[src/rtl/elevator_motion_ctrl.sv]
`default_nettype none
// +----------------------------------------------------------------------------+
// | Module      : elevator_motion_ctrl                                         |
// | Description : SCAN car motion / door controller for a 7-floor elevator.    |
// | Revision    : 1.0 - initial release                                        |
// +----------------------------------------------------------------------------+
module elevator_motion_ctrl #(
  parameter int FLOOR_TICKS = 16,
  parameter int DOOR_TICKS  = 32
) (
  input  logic        clk,
  input  logic        reset,
  input  logic [13:0] floorButton,
  input  logic [9:1]  internalButton,
  output logic [2:0]  currentFloor,
  output logic [1:0]  currentDirection,
  output logic        doorState,
  output logic        move
);

  localparam int c_MaxTicks = (FLOOR_TICKS > DOOR_TICKS) ? FLOOR_TICKS : DOOR_TICKS;
  localparam int c_CntW     = $clog2(c_MaxTicks);
  localparam logic [c_CntW-1:0] c_FloorLast = c_CntW'(FLOOR_TICKS - 1);
  localparam logic [c_CntW-1:0] c_DoorLast  = c_CntW'(DOOR_TICKS - 1);
  localparam logic [1:0] c_DirNone = 2'b00;
  localparam logic [1:0] c_DirUp   = 2'b01;
  localparam logic [1:0] c_DirDn   = 2'b10;

  typedef enum logic [1:0] {
    ST_IDLE      = 2'd0,
    ST_MOVING    = 2'd1,
    ST_DOOR_OPEN = 2'd2
  } state_t;

  state_t              r_state, w_nextState;
  logic [2:0]          r_floor, w_nextFloor;
  logic [1:0]          r_dir, w_nextDir;
  logic                r_door, w_nextDoor;
  logic                r_move, w_nextMove;
  logic [c_CntW-1:0]   r_tickCnt, w_nextCnt;

  logic [7:1] w_car, w_upCall, w_dnCall, w_anyReq;

  assign w_car = internalButton[7:1];

  for (genvar f = 1; f <= 7; f++) begin : g_callMap
    assign w_upCall[f] = floorButton[2*(f-1)];
    assign w_dnCall[f] = floorButton[2*(f-1)+1];
  end
  assign w_anyReq = w_car | w_upCall | w_dnCall;

  function automatic logic anyAbove(input logic [2:0] f, input logic [7:1] req);
    logic r;
    r = 1'b0;
    for (int i = 1; i <= 7; i++)
      if (i > int'(f)) r = r | req[i];
    return r;
  endfunction

  function automatic logic anyBelow(input logic [2:0] f, input logic [7:1] req);
    logic r;
    r = 1'b0;
    for (int i = 1; i <= 7; i++)
      if (i < int'(f)) r = r | req[i];
    return r;
  endfunction

  function automatic logic [1:0] flipDir(input logic [1:0] d);
    return (d == c_DirUp) ? c_DirDn : c_DirUp;
  endfunction

  // Current-floor view used by IDLE; an unset direction behaves as UP.
  logic [1:0] w_dirEff;
  logic       w_carF, w_upF, w_dnF, w_aheadF, w_behindF;
  assign w_dirEff  = (r_dir == c_DirNone) ? c_DirUp : r_dir;
  assign w_carF    = w_car[r_floor];
  assign w_upF     = w_upCall[r_floor];
  assign w_dnF     = w_dnCall[r_floor];
  assign w_aheadF  = (w_dirEff == c_DirDn) ? anyBelow(r_floor, w_anyReq) : anyAbove(r_floor, w_anyReq);
  assign w_behindF = (w_dirEff == c_DirDn) ? anyAbove(r_floor, w_anyReq) : anyBelow(r_floor, w_anyReq);

  // Floor being reached on the terminal travel tick; clamped at the shaft ends.
  logic [2:0] w_stepFloor;
  logic       w_carG, w_matchG, w_hereG, w_aheadG;
  always_comb begin
    w_stepFloor = r_floor;
    if (r_dir == c_DirUp && r_floor != 3'd7) w_stepFloor = r_floor + 3'd1;
    else if (r_dir == c_DirDn && r_floor != 3'd1) w_stepFloor = r_floor - 3'd1;
  end
  assign w_carG   = w_car[w_stepFloor];
  assign w_matchG = (r_dir == c_DirUp) ? w_upCall[w_stepFloor] : w_dnCall[w_stepFloor];
  assign w_hereG  = w_anyReq[w_stepFloor];
  assign w_aheadG = (r_dir == c_DirDn) ? anyBelow(w_stepFloor, w_anyReq)
                                       : anyAbove(w_stepFloor, w_anyReq);

  always_ff @(posedge clk or posedge reset) begin
    if (reset) begin
      r_state   <= ST_IDLE;
      r_floor   <= 3'd1;
      r_dir     <= c_DirNone;
      r_door    <= 1'b0;
      r_move    <= 1'b0;
      r_tickCnt <= '0;
    end else begin
      r_state   <= w_nextState;
      r_floor   <= w_nextFloor;
      r_dir     <= w_nextDir;
      r_door    <= w_nextDoor;
      r_move    <= w_nextMove;
      r_tickCnt <= w_nextCnt;
    end
  end

  always_comb begin
    w_nextState = r_state;
    w_nextFloor = r_floor;
    w_nextDir   = r_dir;
    w_nextDoor  = r_door;
    w_nextMove  = r_move;
    w_nextCnt   = r_tickCnt;
    case (r_state)
      ST_IDLE: begin
        w_nextDoor = 1'b0;
        w_nextMove = 1'b0;
        w_nextCnt  = '0;
        if (w_carF || (r_dir == c_DirUp && w_upF) || (r_dir == c_DirDn && w_dnF) ||
            (r_dir == c_DirNone && (w_upF || w_dnF))) begin
          w_nextState = ST_DOOR_OPEN;
          w_nextDoor  = 1'b1;
          if (r_dir == c_DirNone)
            w_nextDir = w_upF ? c_DirUp : (w_dnF ? c_DirDn : c_DirNone);
        end else if (w_aheadF) begin
          w_nextState = ST_MOVING;
          w_nextMove  = 1'b1;
          w_nextDir   = w_dirEff;
        end else if (w_behindF) begin
          w_nextState = ST_MOVING;
          w_nextMove  = 1'b1;
          w_nextDir   = flipDir(w_dirEff);
        end else if (w_upF || w_dnF) begin
          // Only the opposite-direction hall call remains at this floor.
          w_nextState = ST_DOOR_OPEN;
          w_nextDoor  = 1'b1;
          w_nextDir   = flipDir(r_dir);
        end else if (internalButton[8]) begin
          w_nextState = ST_DOOR_OPEN;
          w_nextDoor  = 1'b1;
        end else begin
          w_nextDir = c_DirNone;
        end
      end
      ST_MOVING: begin
        if (r_tickCnt == c_FloorLast) begin
          w_nextCnt   = '0;
          w_nextFloor = w_stepFloor;
          if (w_carG || w_matchG || !w_aheadG) begin
            w_nextMove = 1'b0;
            if (w_hereG) begin
              w_nextState = ST_DOOR_OPEN;
              w_nextDoor  = 1'b1;
              if (!w_aheadG && !w_carG && !w_matchG)
                w_nextDir = flipDir(r_dir);
            end else begin
              w_nextState = ST_IDLE;
              w_nextDir   = c_DirNone;
            end
          end
        end else begin
          w_nextCnt = r_tickCnt + 1'b1;
        end
      end
      ST_DOOR_OPEN: begin
        w_nextDoor = 1'b1;
        w_nextMove = 1'b0;
        if (internalButton[8]) begin
          w_nextCnt = '0;
        end else if (internalButton[9] || r_tickCnt == c_DoorLast) begin
          w_nextDoor  = 1'b0;
          w_nextState = ST_IDLE;
          w_nextCnt   = '0;
        end else begin
          w_nextCnt = r_tickCnt + 1'b1;
        end
      end
      default: begin
        w_nextState = ST_IDLE;
        w_nextDoor  = 1'b0;
        w_nextMove  = 1'b0;
        w_nextCnt   = '0;
      end
    endcase
  end

  assign currentFloor     = r_floor;
  assign currentDirection = r_dir;
  assign doorState        = r_door;
  assign move             = r_move;

endmodule
`default_nettype wire

[config.mk]
export PLATFORM = asap7
export DESIGN_NAME = elevator_motion_ctrl
export DESIGN_NICKNAME = d
export VERILOG_FILES = /design/src/rtl/elevator_motion_ctrl.sv
export SDC_FILE = /design/constraint.sdc
export NUM_CORES = 1
export LEC_CHECK = 0
export ABC_AREA = 1
export BUFFER_PORTS_ARGS = -buffer_cell BUFx2_ASAP7_75t_R
export CAP_MARGIN = 40
export CORE_MARGIN = 2.5
export CORE_UTILIZATION = 61
export CORNER = WC
export CTS_CLUSTER_SIZE = 12
export DETAILED_ROUTE_END_ITERATION = 8
export GPL_TIMING_DRIVEN = 1
export PLACE_DENSITY_LB_ADDON = 0.2
export SYNTH_ARGS = -nofsm -noshare
export SYNTH_HDL_FRONTEND = slang
export SYNTH_SLANG_ARGS = --single-unit
[constraint.sdc]
# times in ps, capacitances in fF
create_clock -name clk -period 785 [get_ports clk]
set_clock_uncertainty 20 [all_clocks]
set_input_delay 39.25 -clock clk [delete_from_list [all_inputs] [get_ports clk]]
set_output_delay 39.25 -clock clk [all_outputs]
set_load 2 [all_outputs]
==> flow_summary.ini, run 1 <==
[cts]
cts_tree = built
clk_latency_ps = 64
ctsHtreeMaxLevel = 1
post_cts_resized = 0
cts_root_buf = BUFx2
cts_sinks = 14
path_clk_slew_ps = 43
clock_path_buffers = 2
numCtsBuffers = 3

[floorplanning]
rows = 29
die_height_um = 13.11
dieArea_um2 = 171.7
core_area_um2 = 63.00
num_io_pins = 32
start_util_pct = 63.62
die_w_um = 13.11

[global_routing]
grt_max_degree = 16
grtUsageTotal_pct = 6.391
grt_pass1_wl_um = 1436
grt-ovfl-total = 0
grt_pass1_vias = 3029

[layout]
layout-drive-gt1-share_pct = 23.32
fin_nets = 442
num_antenna_cells = 0
syn_to_final_growth_pct = 11.06

[timing]
rsz0062_at_grt = false
relSlewSlack_pct = 38.28
holdWs_ps = 12.43
finalSetupTns_ps = 0
clock.fmax_ghz = 1.327
final_hold_viol_count = 0
period_minus_slack_ps = 753.6
setup_viol = 0
slew_viol_final = 0
worst_slew_pin_slew_ps = 197.5
post-route-period-util_pct = 95.99

[power]
seqPwrFrac_pct = 34.1
powerDensity_nw_per_um2 = 697.1
pwr-share-clk_pct = 39.0
p_int_mw = 0.01981
p_switching_mw = 0.01060
leakage_nw = 617.2
combPwrFrac_pct = 27.0
irDropWorstVdd_mv = 0.2937
switching_share_pct = 34.17

[route]
m2Wirelength_um = 323
route.detailed.drc = 0
wl_m4_um = 80
vias = 3235
vias_per_cell = 6.825
first_pass_iters = 3
drtIter0Drc = 79
wl_m3_um = 469
avgRoutedWirePerCell_um = 1.890
ant_nets = 0
wirelength_um = 896

[synthesis]
synth_flop_cell = DFFASRHQNx1
synthTopCellsByCount = INVx1, OAI21x1, NOR2x1
ys_warn_count = 1
ys_async_sr_fraction_pct = 100.0
netlist_top_cells_area = OAI21x1, DFFASRHQNx1, AOI21x1
avgSynthCellArea_um2 = 0.1095
netlist_instances = 366
synth_top_area_share_pct = 16.01
syn-cell-area_um2 = 40.08
synth-seq-cells = 14
synth_cell_type_count = 35
synth_top_cell_by_area = OAI21x1
ys_seq_area_share_pct = 13.24

[min_path]
min_path_type = in2reg
whs_endpoint = r_tickCnt[3]
min_from = internalButton[9]
worstHoldPathCells = 4

[status]
status = completed

[setup_path]
slowest_delay_ps = 157
r2r.worst_path.cells = 15
startpoint_type = flip-flop
path_cells = INVx8 > NAND2x2 > AOI21x1 > AOI21x1 > BUFx3 > NOR2x1 > NAND2x1 > AOI21x1 > NOR2x1 > NAND3x1 > OAI21x1 > NOR2x1 > NAND2x2 > OAI21x1 > NAND2x2
crit_type = reg2reg
rr_startpoint = currentDirection[0]
worst_path_max_delay_cell = DFFASRHQNx1
cp-end-kind = flip-flop
reg2reg_slack_ps = 31
cp_max_fo = 9
critPathTopFamily = simple AND/OR/NAND/NOR gates
cp.arrival_ps = 777
crit_cells = 15
r2r-end = currentDirection[1]
critPathRequiredTime_ps = 809
path_buf_inv = 2

[flow_run]
drv_cap = 0

[placed_design]
gp_congestion = 0.5879
hpwl_um = 768.9
io_buffer_count = 31
==> how the worst max path moves through the flow <==
| stage | startpoint | end | slack, ps |
|---|---|---|---|
| after global routing | currentFloor[1] | doorState | 8 |
| final | currentDirection[0] | currentDirection[1] | 31 |
| after floorplan | currentFloor[1] | currentDirection[1] | 124 |
| after detailed placement | currentDirection[0] | currentDirection[1] | 35 |
| after global placement | currentDirection[0] | currentDirection[1] | 51 |
| after CTS | currentDirection[0] | currentDirection[1] | 36 |
==> layout make-up <==
type / count / area, um2
well taps: 58 / 1.691
fillers: 385 / 18.49
inverters: 60 / 2.989
tie cells: 14 / 0.6124
multi-input cells: 277 / 29.87
clock buffers: 4 / 0.3937
flip-flops and latches: 14 / 5.307
repair buffers: 47 / 3.645
==> registers in the layout, summed over array words and instances, names as in the netlist <==
register          cells
currentDirection      2
currentFloor          3
doorState             1
move                  1
r_state               2
r_tickCnt             5
==> power by group through the flow <==
stage / registers, mW / clock network (mW) / logic, mW
floorplan: 0.0109 / 0 / 0.00549
global placement: 0.0109 / 0 / 0.00818
detailed placement: 0.0109 / 0 / 0.00823
CTS: 0.0106 / 0.0121 / 0.00831
global route: 0.0106 / 0.0127 / 0.00875
finish: 0.0106 / 0.0121 / 0.00836
==> cells by family after synthesis <==
group,synth area share [%]
AO/OA/AOI/OAI,37.25
XOR/XNOR,0.8003
other,0.1091
buffers and inverters,12.11
flip-flops,13.24
AND/OR/NAND/NOR,36.49
==> placed cells by master, fill, tap and decap left out, types with 2 or more instances in the layout <==
master       Yosys  final
BUFx6f           5      2
DFFASRHQNx1     14     14
OA21x2           7      7
BUFx2            2     45
NAND3x1          9      9
NAND2x2          7      7
NOR2x2           2      2
OAI22x1          3      3
AOI22x1          5      5
BUFx3            4      2
NOR2x1          48     48
AO21x1          13     13
AND3x1           8      8
OR3x1            7      7
AOI211x1         4      4
OAI21x1         55     55
INVx1           55     55
NOR3x1           8      8
NAND2x1         38     38
AND2x2          19     19
AOI21x1         38     38
TIEHIx1          1     14
==> per-layer routing <==
metal	share of wire, %	vias up	GRT usage (%)
M7	0	-	0
M6	0	0	0
M5	2.6	0	1.372
M4	8.9	22	1.251
M3	52	175	14.56
M2	36	1756	13.26
M1	-	1282	-
==> stage by stage <==
| step | setup slack, ps | instances | area [um2] | total power, mW | utilization (%) |
|---|---|---|---|---|---|
| 2_1_floorplan | 123.6 | 379 | 40.65 | 0.01639 | - |
| 3_3_place_gp | 50.79 | 469 | 44.05 | 0.01908 | 69.91 |
| 3_5_place_dp | 34.76 | 469 | 44.05 | 0.01913 | 69.91 |
| 4_1_cts | 36.42 | 474 | 44.51 | 0.03097 | 70.65 |
| 5_1_grt | 8.169 | 474 | 44.51 | 0.03200 | 70.65 |
| 6_report | 31.44 | 474 | 44.51 | 0.03103 | 70.65 |
==> worst min-delay path, delay by kind of cell <==
kind | cells | cell delay [ps]
buf+inv | 1 | 21
simple gates | 3 | 64
==> repair_timing <==
item,in CTS,in global routing
hold buffers,1,0
endpoints found under the hold margin,11,0
setup buffers,0,0
(Power assumes the default switching activity.)
==> run 2: changes to the inputs <==
Settings changed: CTS_BUF_LIST set to BUFx16f_ASAP7_75t_R.
==> run 2 against run 1 <==
Effect of this change: largest power group unchanged; total power up 53%; count of clock-buffer cells in the layout down 1; global-route usage about the same; utilization up 0.88 points; cell count down 0.21%.
==> flow_summary.ini, run 2 (synthesis results as in run 1) <==
[route]
wl_m3_um = 479
wirelength_um = 904
route.detailed.drc = 0
wl_m4_um = 82
drtIter0Drc = 55
m2Wirelength_um = 320
first_pass_iters = 4
vias = 3207
avgRoutedWirePerCell_um = 1.911
vias_per_cell = 6.780
ant_nets = 0

[global_routing]
grt_pass1_vias = 3042
grtUsageTotal_pct = 6.433
grt_pass1_wl_um = 1449
grt-ovfl-total = 0
grt_max_degree = 16

[timing]
rsz0062_at_grt = false
relSlewSlack_pct = 38.34
clock.fmax_ghz = 1.321
period_minus_slack_ps = 757.2
finalSetupTns_ps = 0
final_hold_viol_count = 0
post-route-period-util_pct = 96.45
worst_slew_pin_slew_ps = 197.3
setup_viol = 0
setup_ws_ps = 27.85
slew_viol_final = 0

[power]
leakage_nw = 632.0
powerDensity_nw_per_um2 = 1055
irDropWorstVdd_mv = 0.6580

[cts]
cts_tree = built
clk_latency_ps = 50
numCtsBuffers = 3
post_cts_resized = 0
ctsHtreeMaxLevel = 1
clock_path_buffers = 2
cts_root_buf = BUFx16f
cts_setup_buffers = 0
cts_sinks = 14
holdBufCountCts = 0
path_clk_slew_ps = 14

[setup_path]
cp.arrival_ps = 756
cp-end-kind = flip-flop
crit_type = reg2reg
startpoint_type = flip-flop
r2r.worst_path.cells = 15
critPathRequiredTime_ps = 784
reg2reg_slack_ps = 28
cp_max_fo = 9

[layout]
largest_reg_flops = 5
num_antenna_cells = 0
fin_nets = 441
syn_to_final_growth_pct = 12.44
finish.instance_area_um2 = 45.07
top_register = r_tickCnt
layout_common_cells = INVx1, OAI21x1, NOR2x1
fillers = 372
layout-drive-gt1-share_pct = 23.13

[floorplanning]
rows = 29
dieArea_um2 = 171.7
num_io_pins = 32
start_util_pct = 63.62
die_w_um = 13.11
die_height_um = 13.11
core_area_um2 = 63.00

[flow_run]
drv_cap = 0

[placed_design]
hpwl_um = 768.9
pre_cts_ws_ps = 34.76
placedInstanceArea_um2 = 44.05
io_buffer_count = 31
gp_congestion = 0.5879

[min_path]
min_path_type = in2async

[status]
status = completed
-- run 2: critical path: stages, from the launching register on --
cell	delay, ps
DFFASRHQNx1	147
INVx8	37
NAND2x2	57
AOI21x1	35
AOI21x1	79
BUFx3	67
NOR2x1	23
NAND2x1	32
AOI21x1	28
NOR2x1	24
NAND3x1	20
OAI21x1	40
NOR2x1	37
NAND2x2	30
OAI21x1	23
NAND2x2	20
-- run 2: cell type report --
cell class,count,area (um2),share of cell area [%]
Clock buffer,3,0.9623,2.135
Clock inverter,1,0.05832,0.1294
Inverter,60,2.989,6.632
Multi-Input combinational cell,277,29.87,66.29
Sequential cell,14,5.307,11.78
Tap cell,58,1.691,3.753
Tie cell,14,0.6124,1.359
Timing Repair Buffer,46,3.572,7.926
-- run 2: metal layers --
layer,track usage [%],part of all wire [%]
M3,14.76,53
M5,1.299,2.3
M4,1.251,9.1
M2,13.31,35
M6,0,0
M7,0,0
-- run 2: final timing paths --
check / start / to
max in group asynchronous: reset / currentFloor[0]
worst max register to register: currentDirection[0] / currentDirection[1]
worst min-delay path: reset / currentFloor[1]
worst min register to register: doorState / doorState
worst max-delay path: currentDirection[0] / currentDirection[1]
min in group clk: internalButton[9] / r_tickCnt[3]
-- run 2: through the flow --
step / hold slack (ps) / utilization (%) / cells / total power [mW]
2_1_floorplan: 36.79 / - / 379 / 0.01639
3_3_place_gp: 64.88 / 69.91 / 469 / 0.01908
3_5_place_dp: 64.78 / 69.91 / 469 / 0.01913
4_1_cts: 25.79 / 71.53 / 473 / 0.04753
5_1_grt: 30.36 / 71.53 / 473 / 0.04868
6_report: 22.99 / 71.53 / 473 / 0.04757
-- run 2: report_power, final --
part           internal [mW]  total, mW  switching (mW)
Combinational        0.00282    0.00830         0.00490
Clock                 0.0209     0.0285         0.00763
Sequential            0.0107     0.0107     0.000000415
==> run 3: changes to the inputs <==
Settings changed: CORE_UTILIZATION 61 to 26.
==> run 3 against run 2 <==
Effect of this change: first-iteration DRC count decreased by 36%; combinational power up 1%; global-route usage decreased by 2.4 points; via count decreased by 2.1%; design area up 1.7%; critical path type unchanged; critical endpoint unchanged.
==> flow_summary.ini, run 3 (synthesis results as in run 1) <==
[timing]
rsz0062_at_grt = false
slew_viol_final = 0
clock.fmax_ghz = 1.380
post-route-period-util_pct = 92.32
relSlewSlack_pct = 39.21
finalSetupTns_ps = 0
setup_viol = 0
worst_slew_pin_slew_ps = 194.5
period_minus_slack_ps = 724.7
final_hold_viol_count = 0

[power]
irDropWorstVdd_mv = 1.119
leakage_nw = 626.5
powerDensity_nw_per_um2 = 1015

[cts]
cts_root_buf = BUFx16f
cts_setup_buffers = 0
ctsHtreeMaxLevel = 1
holdBufCountCts = 0
post_cts_resized = 0
clock_path_buffers = 2
path_clk_slew_ps = 13
numCtsBuffers = 3
clk_latency_ps = 49
cts_tree = built
cts_sinks = 14

[route]
first_pass_iters = 2
m2Wirelength_um = 396
wirelength_um = 1004
wl_m4_um = 65
ant_nets = 0
drtIter0Drc = 35
vias = 3139
wl_m3_um = 516
route.detailed.drc = 0
vias_per_cell = 6.216
avgRoutedWirePerCell_um = 1.988

[placed_design]
io_buffer_count = 31
placedInstanceArea_um2 = 44.89
gp_congestion = 0.5657
hpwl_um = 881.9
dp_cells = 502

[status]
status = completed

[setup_path]
cp-end-kind = flip-flop
cp_max_fo = 9
critPathRequiredTime_ps = 782
crit_type = reg2reg
cp.arrival_ps = 721
startpoint_type = flip-flop

[layout]
top_register = r_tickCnt
layout-drive-gt1-share_pct = 23.13
final_util_pct = 30.52
num_antenna_cells = 0
syn_to_final_growth_pct = 14.41
fillers = 766
instances_no_fill = 505
layout_common_cells = INVx1, OAI21x1, NOR2x1
fin_nets = 442
finish.instance_area_um2 = 45.85
largest_reg_flops = 5

[global_routing]
grt-ovfl-total = 0
grt_max_degree = 20
grt_pass1_wl_um = 1578
grt_pass1_vias = 3009
grtUsageTotal_pct = 4.038

[floorplanning]
rows = 45
start_util_pct = 26.68
die_w_um = 17.42
num_io_pins = 32
dieArea_um2 = 303.3
die_height_um = 17.42
core_area_um2 = 150.2

[flow_run]
drv_cap = 0

[min_path]
min_path_type = in2async
[run 3: cell type report]
cell class | instances | area [um2] | area share, %
Multi-Input combinational cell | 277 | 29.87 | 65.15
Sequential cell | 14 | 5.307 | 11.57
Timing Repair Buffer | 47 | 3.485 | 7.599
Inverter | 60 | 2.989 | 6.518
Tap cell | 90 | 2.624 | 5.723
Clock buffer | 3 | 0.9623 | 2.099
Tie cell | 14 | 0.6124 | 1.335
[run 3: metrics by stage]
stage                     hold slack (ps)  worst slack, ps  power, mW
after global placement              65.62            64.67    0.01939
final                               22.72            60.26    0.04653
after floorplan                     36.79            123.6    0.01639
after CTS                           26.64            60.01    0.04704
after detailed placement            66.21            61.81    0.01936
after global routing                32.77            37.39    0.04793
[run 3: final timing paths]
| path | start | to | slack (ps) | cells after the start |
|---|---|---|---|---|
| min in group clk | internalButton[9] | r_tickCnt[3] | 35 | 4 |
| min reg2reg | doorState | doorState | 65 | 1 |
| max | currentFloor[1] | currentDirection[1] | 60 | 15 |
| max in group asynchronous | reset | currentFloor[0] | 634 | 2 |
| max reg2reg | currentFloor[1] | currentDirection[1] | 60 | 15 |
| min | reset | doorState | 23 | 2 |
[run 3: worst max-delay path: stages (launching register included)]
cell,delay [ps]
DFFASRHQNx1,129
BUFx3,68
AND2x2,43
OAI21x1,18
OAI21x1,61
BUFx2,74
NAND2x1,23
AOI21x1,26
NOR3x1,32
OAI21x1,31
NOR2x1,26
AOI21x1,30
NOR2x1,34
NAND2x2,29
OAI21x1,23
NAND2x2,20
[run 3: power by group]
part | total [mW] | internal, mW | switching (mW)
clock network | 0.0274 | 0.0206 | 0.00676
logic | 0.00840 | 0.00282 | 0.00500
registers | 0.0107 | 0.0107 | 0.000000425
[run 3: routing by layer]
| metal | GRT usage, % | share of wire, % |
|---|---|---|
| M2 | 8.481 | 39 |
| M3 | 8.663 | 51 |
| M4 | 1.369 | 6.5 |
| M5 | 0.8371 | 2.5 |
| M6 | 0 | 0 |
| M7 | 0 | 0 |
